File: src/rtl/result_packer.sv
// ============================================================================
//  Module   : result_packer (with calculator_pkg)
//  Brief    : Packs a stream of ALU results into memory-width words and
//             queues completed words in a small FIFO. A flush emits a
//             partially filled word with zeroed unused lanes.
//  Revision : 1.0 - initial release
// ============================================================================
`default_nettype none

package calculator_pkg;
   localparam int DATA_W        = 32;
   localparam int MEM_WORD_SIZE = 64;
endpackage

module result_packer
   import calculator_pkg::*;
#(
   parameter int LANE_W     = DATA_W,
   parameter int LANES      = MEM_WORD_SIZE / DATA_W,
   parameter int FIFO_DEPTH = 2,
   parameter bit LSB_FIRST  = 1'b1
) (
   input  logic                             clk_i,
   input  logic                             rst_i,
   input  logic [LANE_W-1:0]                result_i,
   input  logic                             result_valid_i,
   output logic                             result_ready_o,
   input  logic                             flush_i,
   output logic [LANES*LANE_W-1:0]          word_o,
   output logic [LANES-1:0]                 lane_mask_o,
   output logic                             word_valid_o,
   input  logic                             word_ready_i,
   output logic [$clog2(FIFO_DEPTH+1)-1:0]  count_o
);

   localparam int c_PTR_W  = $clog2(LANES);
   localparam int c_FP_W   = (FIFO_DEPTH > 1) ? $clog2(FIFO_DEPTH) : 1;
   localparam int c_CNT_W  = $clog2(FIFO_DEPTH + 1);
   localparam int c_WORD_W = LANES * LANE_W;

   localparam logic [c_PTR_W-1:0] c_LAST_LANE = c_PTR_W'(LANES - 1);
   localparam logic [c_FP_W-1:0]  c_LAST_SLOT = c_FP_W'(FIFO_DEPTH - 1);
   localparam logic [c_CNT_W-1:0] c_FULL      = c_CNT_W'(FIFO_DEPTH);

   // Assembly state, kept in lane-index order; placement happens at push.
   logic [LANE_W-1:0]   r_lanes [LANES];
   logic [LANES-1:0]    r_mask;
   logic [c_PTR_W-1:0]  r_ptr;
   logic                r_hold;

   // Completed-word queue.
   logic [c_WORD_W-1:0] r_mem_word [FIFO_DEPTH];
   logic [LANES-1:0]    r_mem_mask [FIFO_DEPTH];
   logic [c_FP_W-1:0]   r_wr;
   logic [c_FP_W-1:0]   r_rd;
   logic [c_CNT_W-1:0]  r_count;

   logic                w_not_full;
   logic                w_acc;
   logic                w_flush;
   logic                w_push;
   logic                w_pop;
   logic [LANE_W-1:0]   w_next_lanes [LANES];
   logic [LANES-1:0]    w_next_mask;
   logic [c_WORD_W-1:0] w_pack_word;

   assign w_not_full     = (r_count != c_FULL);
   assign result_ready_o = w_not_full;

   // r_hold masks the first edge after reset release so nothing is accepted
   // on it, while the ready output still reflects only the queue level.
   assign w_acc   = result_valid_i && w_not_full && !r_hold;
   assign w_flush = flush_i && w_not_full && !r_hold;

   // A word leaves the assembly when its last lane fills, or on a flush that
   // has at least one lane to carry (already written or arriving now).
   assign w_push = (w_acc && (r_ptr == c_LAST_LANE)) ||
                   (w_flush && (w_acc || (r_ptr != '0)));
   assign w_pop  = word_valid_o && word_ready_i;

   // Assembly contents as they would look after this cycle's accept.
   always_comb begin
      w_next_lanes = r_lanes;
      w_next_mask  = r_mask;
      if (w_acc) begin
         w_next_lanes[r_ptr] = result_i;
         w_next_mask[r_ptr]  = 1'b1;
      end
   end

   generate
      for (genvar i = 0; i < LANES; i++) begin : g_pack
         if (LSB_FIRST) begin : g_lsb
            assign w_pack_word[i*LANE_W +: LANE_W] = w_next_lanes[i];
         end else begin : g_msb
            assign w_pack_word[(LANES-1-i)*LANE_W +: LANE_W] = w_next_lanes[i];
         end
      end
   endgenerate

   // Release-edge guard: set while reset is high, cleared on the next edge.
   always_ff @(posedge clk_i or posedge rst_i) begin
      if (rst_i) r_hold <= 1'b1;
      else       r_hold <= 1'b0;
   end

   // Lane assembly: fill lane ptr, clear everything once the word is pushed.
   always_ff @(posedge clk_i or posedge rst_i) begin
      if (rst_i) begin
         r_lanes <= '{default: '0};
         r_mask  <= '0;
         r_ptr   <= '0;
      end else if (w_push) begin
         r_lanes <= '{default: '0};
         r_mask  <= '0;
         r_ptr   <= '0;
      end else if (w_acc) begin
         r_lanes <= w_next_lanes;
         r_mask  <= w_next_mask;
         r_ptr   <= r_ptr + 1'b1;
      end
   end

   // Queue storage; visibility is controlled by the count, so no reset needed.
   always_ff @(posedge clk_i) begin
      if (w_push) begin
         r_mem_word[r_wr] <= w_pack_word;
         r_mem_mask[r_wr] <= w_next_mask;
      end
   end

   // Queue pointers and occupancy, wrapping modulo FIFO_DEPTH.
   always_ff @(posedge clk_i or posedge rst_i) begin
      if (rst_i) begin
         r_wr    <= '0;
         r_rd    <= '0;
         r_count <= '0;
      end else begin
         if (w_push) r_wr <= (r_wr == c_LAST_SLOT) ? '0 : r_wr + 1'b1;
         if (w_pop)  r_rd <= (r_rd == c_LAST_SLOT) ? '0 : r_rd + 1'b1;
         case ({w_push, w_pop})
            2'b10:   r_count <= r_count + 1'b1;
            2'b01:   r_count <= r_count - 1'b1;
            default: r_count <= r_count;
         endcase
      end
   end

   assign word_valid_o = (r_count != '0);
   assign word_o       = word_valid_o ? r_mem_word[r_rd] : '0;
   assign lane_mask_o  = word_valid_o ? r_mem_mask[r_rd] : '0;
   assign count_o      = r_count;

endmodule

`default_nettype wire

File: config.mk
export PLATFORM = asap7
export DESIGN_NAME = result_packer
export DESIGN_NICKNAME = d
export VERILOG_FILES = /design/src/rtl/result_packer.sv
export SDC_FILE = /design/constraint.sdc
export NUM_CORES = 1
export LEC_CHECK = 0
export ABC_AREA = 0
export BUFFER_PORTS_ARGS = -buffer_cell BUFx4_ASAP7_75t_R
export CORE_ASPECT_RATIO = 2
export CORE_MARGIN = 1
export CORE_UTILIZATION = 64
export CORNER = TC
export CTS_CLUSTER_SIZE = 12
export DETAILED_ROUTE_END_ITERATION = 12
export PLACE_DENSITY = 0.88
export SKIP_CTS_REPAIR_TIMING = 1
export SYNTH_ARGS = -nofsm -noshare
export SYNTH_HDL_FRONTEND = slang
export SYNTH_SLANG_ARGS = --single-unit
File: constraint.sdc
# times in ps, capacitances in fF
create_clock -name clk_i -period 920 [get_ports clk_i]
set_clock_uncertainty 5 [all_clocks]
set_input_delay 92 -clock clk_i [delete_from_list [all_inputs] [get_ports clk_i]]
set_output_delay 92 -clock clk_i [all_outputs]
set_load 1 [all_outputs]
==> flow_summary_export.csv, run 1 <==
group,metric,value,unit
sta,timing_hold_violations_final,0,
logic_synthesis,synth.distinct_cells,31,
place,place.gp.congestion,0.550,
final_layout,final_layout_size_suffix_gt1_frac,0.274,
clocking,htree_num_levels,1,
clocking,clock_path_buffers,3,
logic_synthesis,synth_async_sr_flop_share,0.353,
clocking,root_buffer,"BUFx4",
grt,grt_pass1_wl,4480,um
setup_path,cp-start-kind,"register",
route,drt-pass1-iter-count,4,
logic_synthesis,yosysSeqAreaShare,0.454,
clocking,numCtsBuffers,21,
route,drcViolationCount,0,
power,power_frac_comb,0.420,
status,status,"complete, no violations",
route,drt-total-wl,2800,um
setup_path,cp_slowest_cell,"NAND2x2",
route,drtIter0Drc,260,
die,die_area,294,um2
power,p_int,0.000754,W
clocking,clk_latency,92,ps
sta,rsz0062_at_grt,"no",
final_layout,synthToLayoutAreaGrowth,10.7,%
grt,track_usage,0.115,
power,power_frac_seq,0.423,
setup_path,slowest_delay,151,ps
power,swShare,0.324,
logic_synthesis,yosysWarnings,1,
sta,drv_slew,0,
hold_path,min_path_type,"input port to async pin",
sta,finalSetupTns,0,ps
setup_path,path_cells,"INVx4 -> MAJx2 -> NAND2x2 -> BUFx3 -> OA21x2",
final_layout,final_nets,1244,
power,power.share.clock,0.157,
logic_synthesis,synth.avg_cell_area,0.133,um2
grt,grt_pass1_vias,9289,
setup_path,arrival,629,ps
die,start_util,0.650,
power,powerDensity,6970,mW/mm2
route,vias,9830,
clocking,cts_tree,"done",
power,leakage,121,nW
die,row_count,78,
sta,finalCritPeriodShare,0.605,
run,cap_viol_max_count,0,
die,core_area,223,um2
final_layout,diodes,0,
final_layout,layout_common_cells,"INVx1, DFFHQNx1, AND3x1",
power,p_sw,0.000362,W
power,vdd_drop_max,2810,uV
setup_path,cp.required,992,ps
setup_path,crit_family,"simple AND/OR/NAND/NOR gates",
sta,holdWs,9.21,ps
sta,worstMarginPinSlew,270,ps
logic_synthesis,synth-seq-cells,204,
die,io_pins,107,
clocking,path_clk_slew,17,ps
clocking,cts.sinks,204,
sta,relSlewSlack,0.156,
logic_synthesis,synth-main-ff-cell,"DFFHQNx1",
setup_path,path_buf_inv,2,
sta,fmax,1800,MHz
place,hpwl,1810,um
sta,finalCriticalPeriod,556,ps
logic_synthesis,syn_area,145,um2
grt,grt_max_degree,70,
setup_path,crit_type,"register to register",
final_layout,mostFrequentLayoutCell,"INVx1",
route,vias_per_cell,7.14,
sta,setup_viol,0,
grt,grt_overflow,0,
setup_path,cp_max_fo,69,
logic_synthesis,netlist_instances,1092,
setup_path,setup.worst_path.end_class,"register",
die,fp.dieH,23.3,um
die,die_w,12.6,um
route,wl_per_cell,2.03,um
place,portBuffers,106,
route,ant_nets,0,
[worst paths after layout]
kind / to / slack (ps) / from / cells after the start
max: r_mem_word[1][51] / 364 / r_ptr / 5
min: r_lanes[58] / 9 / rst_i / 2
max reg2reg: r_mem_word[1][51] / 364 / r_ptr / 5
min reg2reg: r_mem_word[1][18] / 48 / r_mem_word[1][18] / 1
max in group asynchronous: r_hold / 724 / rst_i / 3
min in group clk_i: r_lanes[61] / 23 / result_i[29] / 2
[final cells by class]
class	instances	area, um2
Clock buffer	37	4.65
Fill cell	1173	62.7
Inverter	171	7.60
Multi-Input combinational cell	618	62.6
Sequential cell	204	65.8
Tap cell	156	4.55
Tie cell	73	3.19
Timing Repair Buffer	118	11.9
[flip-flops by register name (all words and copies together), names as in the netlist]
| register | count |
|---|---|
| r_mask | 2 |
| r_wr | 1 |
| r_lanes | 64 |
| r_rd | 1 |
| count_o | 2 |
| r_ptr | 1 |
| r_mem_mask | 4 |
| r_hold | 1 |
| r_mem_word | 128 |
[routing by layer]
metal  wire length [um]  global-route usage  up-vias
M1                    -                   -     3789
M2                  839               0.231     5327
M4                  289              0.0205       84
M7                    0                   0        -
M5                   78              0.0270        0
M3                 1590               0.273      630
M6                    0                   0        0
[stage by stage]
stage          area (um2)   util  setup slack (ps)  cells  power (W)
4_1_cts               160  0.719               387   1377    0.00112
6_report              160  0.719               364   1377    0.00112
3_5_place_dp          156  0.698               325   1340   0.000949
5_1_grt               160  0.719               353   1377    0.00115
3_3_place_gp          156  0.698               330   1340   0.000942
2_1_floorplan         148      -               548   1163   0.000845
[cell families (layout without fill, tap and decap cells)]
group | count (synthesis) | in the layout | share of synthesized area
AOI/OAI and AO/OA | 371 | 371 | 0.277
xor gates and xnor gates | 3 | 3 | 0.00332
adders and majority gates | 1 | 1 | 0.000906
buffers and inverters | 268 | 326 | 0.113
DFF | 204 | 204 | 0.454
other | 2 | 73 | 0.000604
and+or+nand+nor | 243 | 243 | 0.151
[power groups by stage]
stage | combinational (W) | clock [W] | sequential (W)
3_3_place_gp | 0.000463 | 0 | 0.000479
6_report | 0.000470 | 0.000175 | 0.000472
2_1_floorplan | 0.000376 | 0 | 0.000470
5_1_grt | 0.000492 | 0.000183 | 0.000478
4_1_cts | 0.000470 | 0.000175 | 0.000472
3_5_place_dp | 0.000468 | 0 | 0.000481
[synth_stat cells, types with 2 or more instances]
cell,number,area (um2)
INVx1,168,7.35
DFFHQNx1,132,38.5
AND3x1,124,10.8
AO21x1,104,9.10
AOI21x1,97,11.3
NAND2x1,73,6.39
DFFASRHQNx1,72,27.3
BUFx2,68,4.96
OA211x2,68,7.93
OA21x2,67,6.84
NOR2x1,35,3.06
AO22x2,30,4.37
BUFx6f,17,2.48
BUFx3,8,0.700
AND5x1,4,0.467
BUFx4f,3,0.350
OAI21x1,3,0.350
XNOR2x2,3,0.481
AND2x2,2,0.175
AO22x1,2,0.262
INVx4,2,0.175
No activity file was read; power rests on OpenSTA's default activity.
==> inputs of run 2 (changes only) <==
--- a/config.mk
+++ b/config.mk
@@ -5,15 +5,15 @@
 export SDC_FILE = /design/constraint.sdc
 export NUM_CORES = 1
 export LEC_CHECK = 0
-export ABC_AREA = 0
+export ABC_AREA = 1
 export BUFFER_PORTS_ARGS = -buffer_cell BUFx4_ASAP7_75t_R
 export CORE_ASPECT_RATIO = 2
 export CORE_MARGIN = 1
-export CORE_UTILIZATION = 64
+export CORE_UTILIZATION = 54
 export CORNER = TC
 export CTS_CLUSTER_SIZE = 12
 export DETAILED_ROUTE_END_ITERATION = 12
-export PLACE_DENSITY = 0.88
+export PLACE_DENSITY = 0.8
 export SKIP_CTS_REPAIR_TIMING = 1
 export SYNTH_ARGS = -nofsm -noshare
 export SYNTH_HDL_FRONTEND = slang
==> constraint.sdc (replaced) <==
# times in ps, capacitances in fF
create_clock -name clk_i -period 470 [get_ports clk_i]
set_clock_uncertainty 5 [all_clocks]
set_input_delay 47 -clock clk_i [delete_from_list [all_inputs] [get_ports clk_i]]
set_output_delay 47 -clock clk_i [all_outputs]
set_load 1 [all_outputs]
==> run 2 against run 1 <==
Non-clock buffer count increased by 8. Routed wire length shrank 5.0%. Register-to-register slack got worse by 260 ps.
==> flow_summary_export.csv, run 2 <==
group,metric,value,unit
status,status,"complete, no violations",
logic_synthesis,netlist_instances,1001,
clocking,root_buffer,"BUFx8",
setup_path,slowest_delay,86,ps
sta,finalCritPeriodShare,0.937,
sta,finalSetupTns,0,ps
power,powerDensity,19600,mW/mm2
clocking,numCtsBuffers,20,
logic_synthesis,netlist.area_leader.share,0.282,
clocking,clk_latency,86,ps
final_layout,synthToLayoutAreaGrowth,16.7,%
setup_path,arrival,388,ps
route,drt-pass1-iter-count,3,
die,die_area,324,um2
power,vdd_drop_max,11400,uV
logic_synthesis,syn_area,136,um2
clocking,cts_tree,"done",
die,die_w,13.2,um
route,vias_per_cell,6.67,
grt,gr-usage-m4,0.0208,
sta,relSlewSlack,0.306,
die,io_pins,107,
grt,grt_pass1_vias,8354,
grt,grt.m3_usage,0.220,
logic_synthesis,yosysSeqAreaShare,0.483,
final_layout,final_nets,1183,
final_layout,final_layout_size_suffix_gt1_frac,0.375,
setup_path,crit_type,"register to output port",
setup_path,cp-start-kind,"register",
place,place.gp.congestion,0.550,
setup_path,cp_slowest_cell,"OA211x2",
sta,fmax,2270,MHz
place,pre_cts_slack,120,ps
setup_path,cp_max_fo,67,
run,cap_viol_max_count,0,
route,drcViolationCount,0,
clocking,clock_path_buffers,3,
setup_path,r2r_slack,102,ps
route,drtIter0Drc,206,
sta,worstMarginPinSlew,222,ps
sta,timing_hold_violations_final,0,
route,wl_per_cell,2.01,um
setup_path,setup.worst_path.end_class,"output port",
logic_synthesis,synth.area.top_cells,"DFFHQNx1, DFFASRHQNx1, NAND2x1",
die,fp.dieH,24.5,um
grt,grt_pass1_wl,4190,um
grt,busiest_layer,"M3",
sta,holdWs,1.79,ps
place,hpwl,1740,um
logic_synthesis,synth.avg_cell_area,0.136,um2
final_layout,layout_common_cells,"NAND2x1, OA21x2, DFFHQNx1",
route,vias,8815,
sta,setup_ws,29.7,ps
final_layout,post-route-util,0.643,
sta,finalCriticalPeriod,440,ps
final_layout,diodes,0,
final_layout,largest_register_ffs,128,
clocking,htree_num_levels,1,
sta,drv_slew,0,
sta,setup_viol,0,
setup_path,path_cells,"AND2x2 -> INVx2 -> OA211x2 -> BUFx4",
route,ant_nets,0,
logic_synthesis,synth.most_common_cell,"NAND2x1",
logic_synthesis,synth-seq-cells,204,
die,row_count,82,
grt,grt_max_degree,97,
clocking,cts.sinks,204,
logic_synthesis,yosys-top-cells-count,"NAND2x1, OA21x2, DFFHQNx1",
final_layout,top_register,"r_mem_word",
hold_path,min_path_type,"input port to async pin",
route,drt-total-wl,2650,um
place,portBuffers,106,
logic_synthesis,synth.distinct_cells,22,
grt,grt_overflow,0,
final_layout,mostFrequentLayoutCell,"NAND2x1",
logic_synthesis,yosysWarnings,1,
logic_synthesis,synth_async_sr_flop_share,0.353,
sta,rsz0062_at_grt,"no",
final_layout,reg_top3,"r_mem_word (128), r_lanes (64), r_mem_mask (4)",
grt,track_usage,0.0995,
die,core_area,247,um2
logic_synthesis,yosysTopAreaCell,"DFFHQNx1",
power,leakage,124,nW
logic_synthesis,synth-main-ff-cell,"DFFHQNx1",
die,start_util,0.551,
clocking,path_clk_slew,12,ps
setup_path,cp.required,418,ps
grt,grtUsagem2,0.216,
## run 2: cell types whose count changed in the layout (fill, tap and decap cells not counted), moves of 15 or more
| cell | change |
|---|---|
| AND3x1 | -124 |
| INVx1 | -64 |
| NAND2x1 | +163 |
| AND2x2 | +65 |
| BUFx8 | -15 |
| OAI21x1 | +64 |
| BUFx16f | +18 |
| AOI21x1 | -97 |
| AO21x1 | -70 |
| AO22x2 | -30 |
| OA21x2 | +66 |
| NOR2x1 | -31 |
## run 2: final timing paths
path                                   start                 to  depth (start not counted)
max                               count_o[1]         word_o[40]                          4
min                                    rst_i        r_lanes[20]                          2
max reg2reg                       count_o[0]  r_mem_word[0][43]                          7
min reg2reg                r_mem_word[1][11]  r_mem_word[1][11]                          2
max in group asynchronous              rst_i        r_lanes[30]                          3
min in group clk_i               result_i[6]        r_lanes[38]                          4
## run 2: kinds of logic after synthesis
family,count (synthesis),synth area share
xor+xnor,4,0.00471
compound gates,302,0.238
flops,204,0.483
buf+inv,180,0.0751
simple gates,309,0.199
other cells,2,0.000642
## run 2: layout make-up
class	count	area [um2]
Sequential cell	204	65.8
Tie cell	73	3.19
Inverter	106	4.69
Fill cell	1332	88.5
Tap cell	164	4.78
Timing Repair Buffer	126	13.1
Clock buffer	34	7.25
Multi-Input combinational cell	615	60.2
## run 2: layer usage
layer,part of all wire,wire (um),vias to the layer above
M7,0,0,-
M6,0,0,0
M5,0.030,79,0
M4,0.083,219,68
M3,0.52,1390,423
M2,0.36,967,4905
M1,-,-,3419
## run 2: stage by stage
step / power, W / instances / instance area [um2]
3_3_place_gp: 0.00262 / 1287 / 152
5_1_grt: 0.00323 / 1322 / 159
2_1_floorplan: 0.00225 / 1072 / 139
4_1_cts: 0.00313 / 1321 / 159
6_report: 0.00312 / 1322 / 159
3_5_place_dp: 0.00263 / 1287 / 152
## run 2: worst max-delay path: cells and delay by family, from the launching register on
family / cells / cell delay (ps)
and+or+nand+nor: 1 / 30
DFF: 1 / 70
buffers and inverters: 2 / 98
AOI/OAI and AO/OA: 1 / 86
## run 2: where the power goes
part,internal (W),switching (W)
sequential,0.000960,0.000178
combinational,0.000855,0.000619
clock,0.000309,0.000196
total,0.00212,0.000993
==> inputs of run 3 (changes only) <==
--- a/config.mk
+++ b/config.mk
@@ -5,15 +5,15 @@
 export SDC_FILE = /design/constraint.sdc
 export NUM_CORES = 1
 export LEC_CHECK = 0
-export ABC_AREA = 1
 export BUFFER_PORTS_ARGS = -buffer_cell BUFx4_ASAP7_75t_R
+export CAP_MARGIN = 20
 export CORE_ASPECT_RATIO = 2
 export CORE_MARGIN = 1
 export CORE_UTILIZATION = 54
 export CORNER = TC
 export CTS_CLUSTER_SIZE = 12
 export DETAILED_ROUTE_END_ITERATION = 12
-export PLACE_DENSITY = 0.8
+export PLACE_DENSITY = 0.79
 export SKIP_CTS_REPAIR_TIMING = 1
 export SYNTH_ARGS = -nofsm -noshare
 export SYNTH_HDL_FRONTEND = slang
==> run 3 against run 2 <==
Power is 24% lower. Routed wire length is 13% higher. Combinational power is 36% lower. Via count is 14% higher. Sequential share of layout area is 2.2 points lower. Final cell count is 9.2% higher. Design area is 5.5% higher. First-iteration DRC count is 2.4% lower. Sequential power is 19% lower. Utilization is 0.69 points lower. Largest cell class unchanged. Flip-flop and latch count stayed put. Fmax is 8.7% higher.
==> flow_summary_export.csv, run 3 (synthesis results as in run 1) <==
group,metric,value,unit
route,drtIter0Drc,201,
place,place.gp.congestion,0.559,
status,status,"complete, no violations",
grt,grt_pass1_wl,4700,um
grt,grt_overflow,0,
sta,fmax,2470,MHz
grt,grtUsagem2,0.216,
setup_path,cp_max_fo,46,
setup_path,path_buf_inv,2,
die,io_pins,107,
setup_path,setup.worst_path.end_class,"output port",
grt,grt_max_degree,73,
clocking,clk_latency,87,ps
setup_path,cp.required,418,ps
final_layout,fill_cells,1453,
clocking,numCtsBuffers,20,
sta,worstMarginPinSlew,206,ps
power,power_frac_seq,0.390,
hold_path,min_from,"result_i[5]",
die,start_util,0.548,
final_layout,synthToLayoutAreaGrowth,15.9,%
sta,relSlewSlack,0.355,
final_layout,mostFrequentLayoutCell,"INVx1",
final_layout,post-route-util,0.636,
clocking,clock_path_buffers,3,
grt,grt_pass1_vias,9277,
power,swShare,0.314,
power,leakage,131,nW
setup_path,cp_slowest_cell,"DFFASRHQNx1",
sta,drv_slew,0,
final_layout,regArea,65.8,um2
setup_path,cp-start-kind,"register",
sta,setup_viol,0,
route,wl_per_cell,2.08,um
grt,busiest_layer,"M3",
final_layout,diodes,0,
sta,rsz0062_at_grt,"no",
clocking,cts.sinks,204,
route,ant_nets,0,
route,drt-pass1-iter-count,4,
die,row_count,85,
sta,finalSetupTns,0,ps
final_layout,multi_input_area,62.6,um2
sta,finalCritPeriodShare,0.862,
clocking,cts_tree,"done",
power,p_int,0.00163,W
hold_path,min_path_type,"input port to register",
final_layout,layout_common_cells,"INVx1, DFFHQNx1, AND3x1",
route,vias_per_cell,6.95,
die,core_area,264,um2
sta,finalCriticalPeriod,405,ps
final_layout,largest_register_ffs,128,
place,hpwl,1950,um
setup_path,path_cells,"NAND2x1 -> BUFx3 -> OA211x2 -> BUFx4",
grt,grt.m3_usage,0.248,
clocking,root_buffer,"BUFx8",
place,place_area,157,um2
clocking,htree_num_levels,1,
die,die_area,342,um2
final_layout,final_layout_size_suffix_gt1_frac,0.304,
power,power.share.clock,0.213,
final_layout,reg_top3,"r_mem_word (128), r_lanes (64), r_mem_mask (4)",
final_layout,final_nets,1299,
setup_path,reg2reg_from,"r_ptr",
route,drt-total-wl,3000,um
sta,timing_hold_violations_final,0,
setup_path,startpoint,"count_o[1]",
route,drcViolationCount,0,
route,vias,10029,
final_layout,final_cell_area,168,um2
power,vdd_drop_max,4160,uV
power,powerDensity,14100,mW/mm2
setup_path,arrival,353,ps
setup_path,crit_family,"flip-flops",
place,portBuffers,106,
grt,gr-usage-m4,0.0219,
run,cap_viol_max_count,0,
power,p_sw,0.000745,W
setup_path,slowest_delay,86,ps
grt,track_usage,0.106,
final_layout,top_register,"r_mem_word",
die,die_w,13.6,um
die,fp.dieH,25.2,um
clocking,path_clk_slew,12,ps
setup_path,crit_type,"register to output port",
power,power_frac_comb,0.397,
==> run 3: final cells by class <==
type | instances | share of cell area
Clock buffer | 34 | 0.0432
Inverter | 171 | 0.0453
Multi-Input combinational cell | 618 | 0.373
Sequential cell | 204 | 0.392
Tap cell | 170 | 0.0295
Tie cell | 73 | 0.0190
Timing Repair Buffer | 174 | 0.0980
==> run 3: final timing paths <==
kind                                     end  depth (start not counted)  slack, ps
setup / recovery                  word_o[48]                          4         65
hold / removal                   r_lanes[37]                          3          3
setup reg to reg            r_mem_word[0][3]                          5        112
hold reg to reg            r_mem_word[1][13]                          1         48
max in group asynchronous        r_lanes[41]                          4        339
min in group asynchronous        r_lanes[58]                          3          7
==> run 3: per-stage QoR <==
stage / worst slack, ps / hold WS, ps / total power, W / std cells
final: 65.0 / 2.82 / 0.00237 / 1444
after global routing: 53.4 / -0.0623 / 0.00245 / 1444
after CTS: 67.5 / -18.3 / 0.00237 / 1398
after detailed placement: 117 / 48.1 / 0.00187 / 1364
after global placement: 118 / 47.5 / 0.00186 / 1364
after floorplan: 143 / 46.5 / 0.00165 / 1163
==> run 3: power groups by stage <==
stage	clock [W]	sequential (W)	combinational [W]
final	0.000504	0.000925	0.000941
after global routing	0.000523	0.000936	0.000989
after CTS	0.000507	0.000927	0.000939
after detailed placement	0	0.000938	0.000935
after global placement	0	0.000934	0.000925
after floorplan	0	0.000920	0.000735
==> run 3: routing by layer <==
layer | up-vias | routed length, um
M4 | 70 | 274
M3 | 529 | 1680
M7 | - | 0
M5 | 0 | 70
M2 | 5533 | 978
M6 | 0 | 0
M1 | 3897 | -
==> run 3: worst reg2reg max path, stage by stage (launching register included) <==
cell and delay (ps):
DFFASRHQNx1 71, INVx4 45, MAJx2 50, BUFx3 73, AND3x1 88, AOI21x1 11
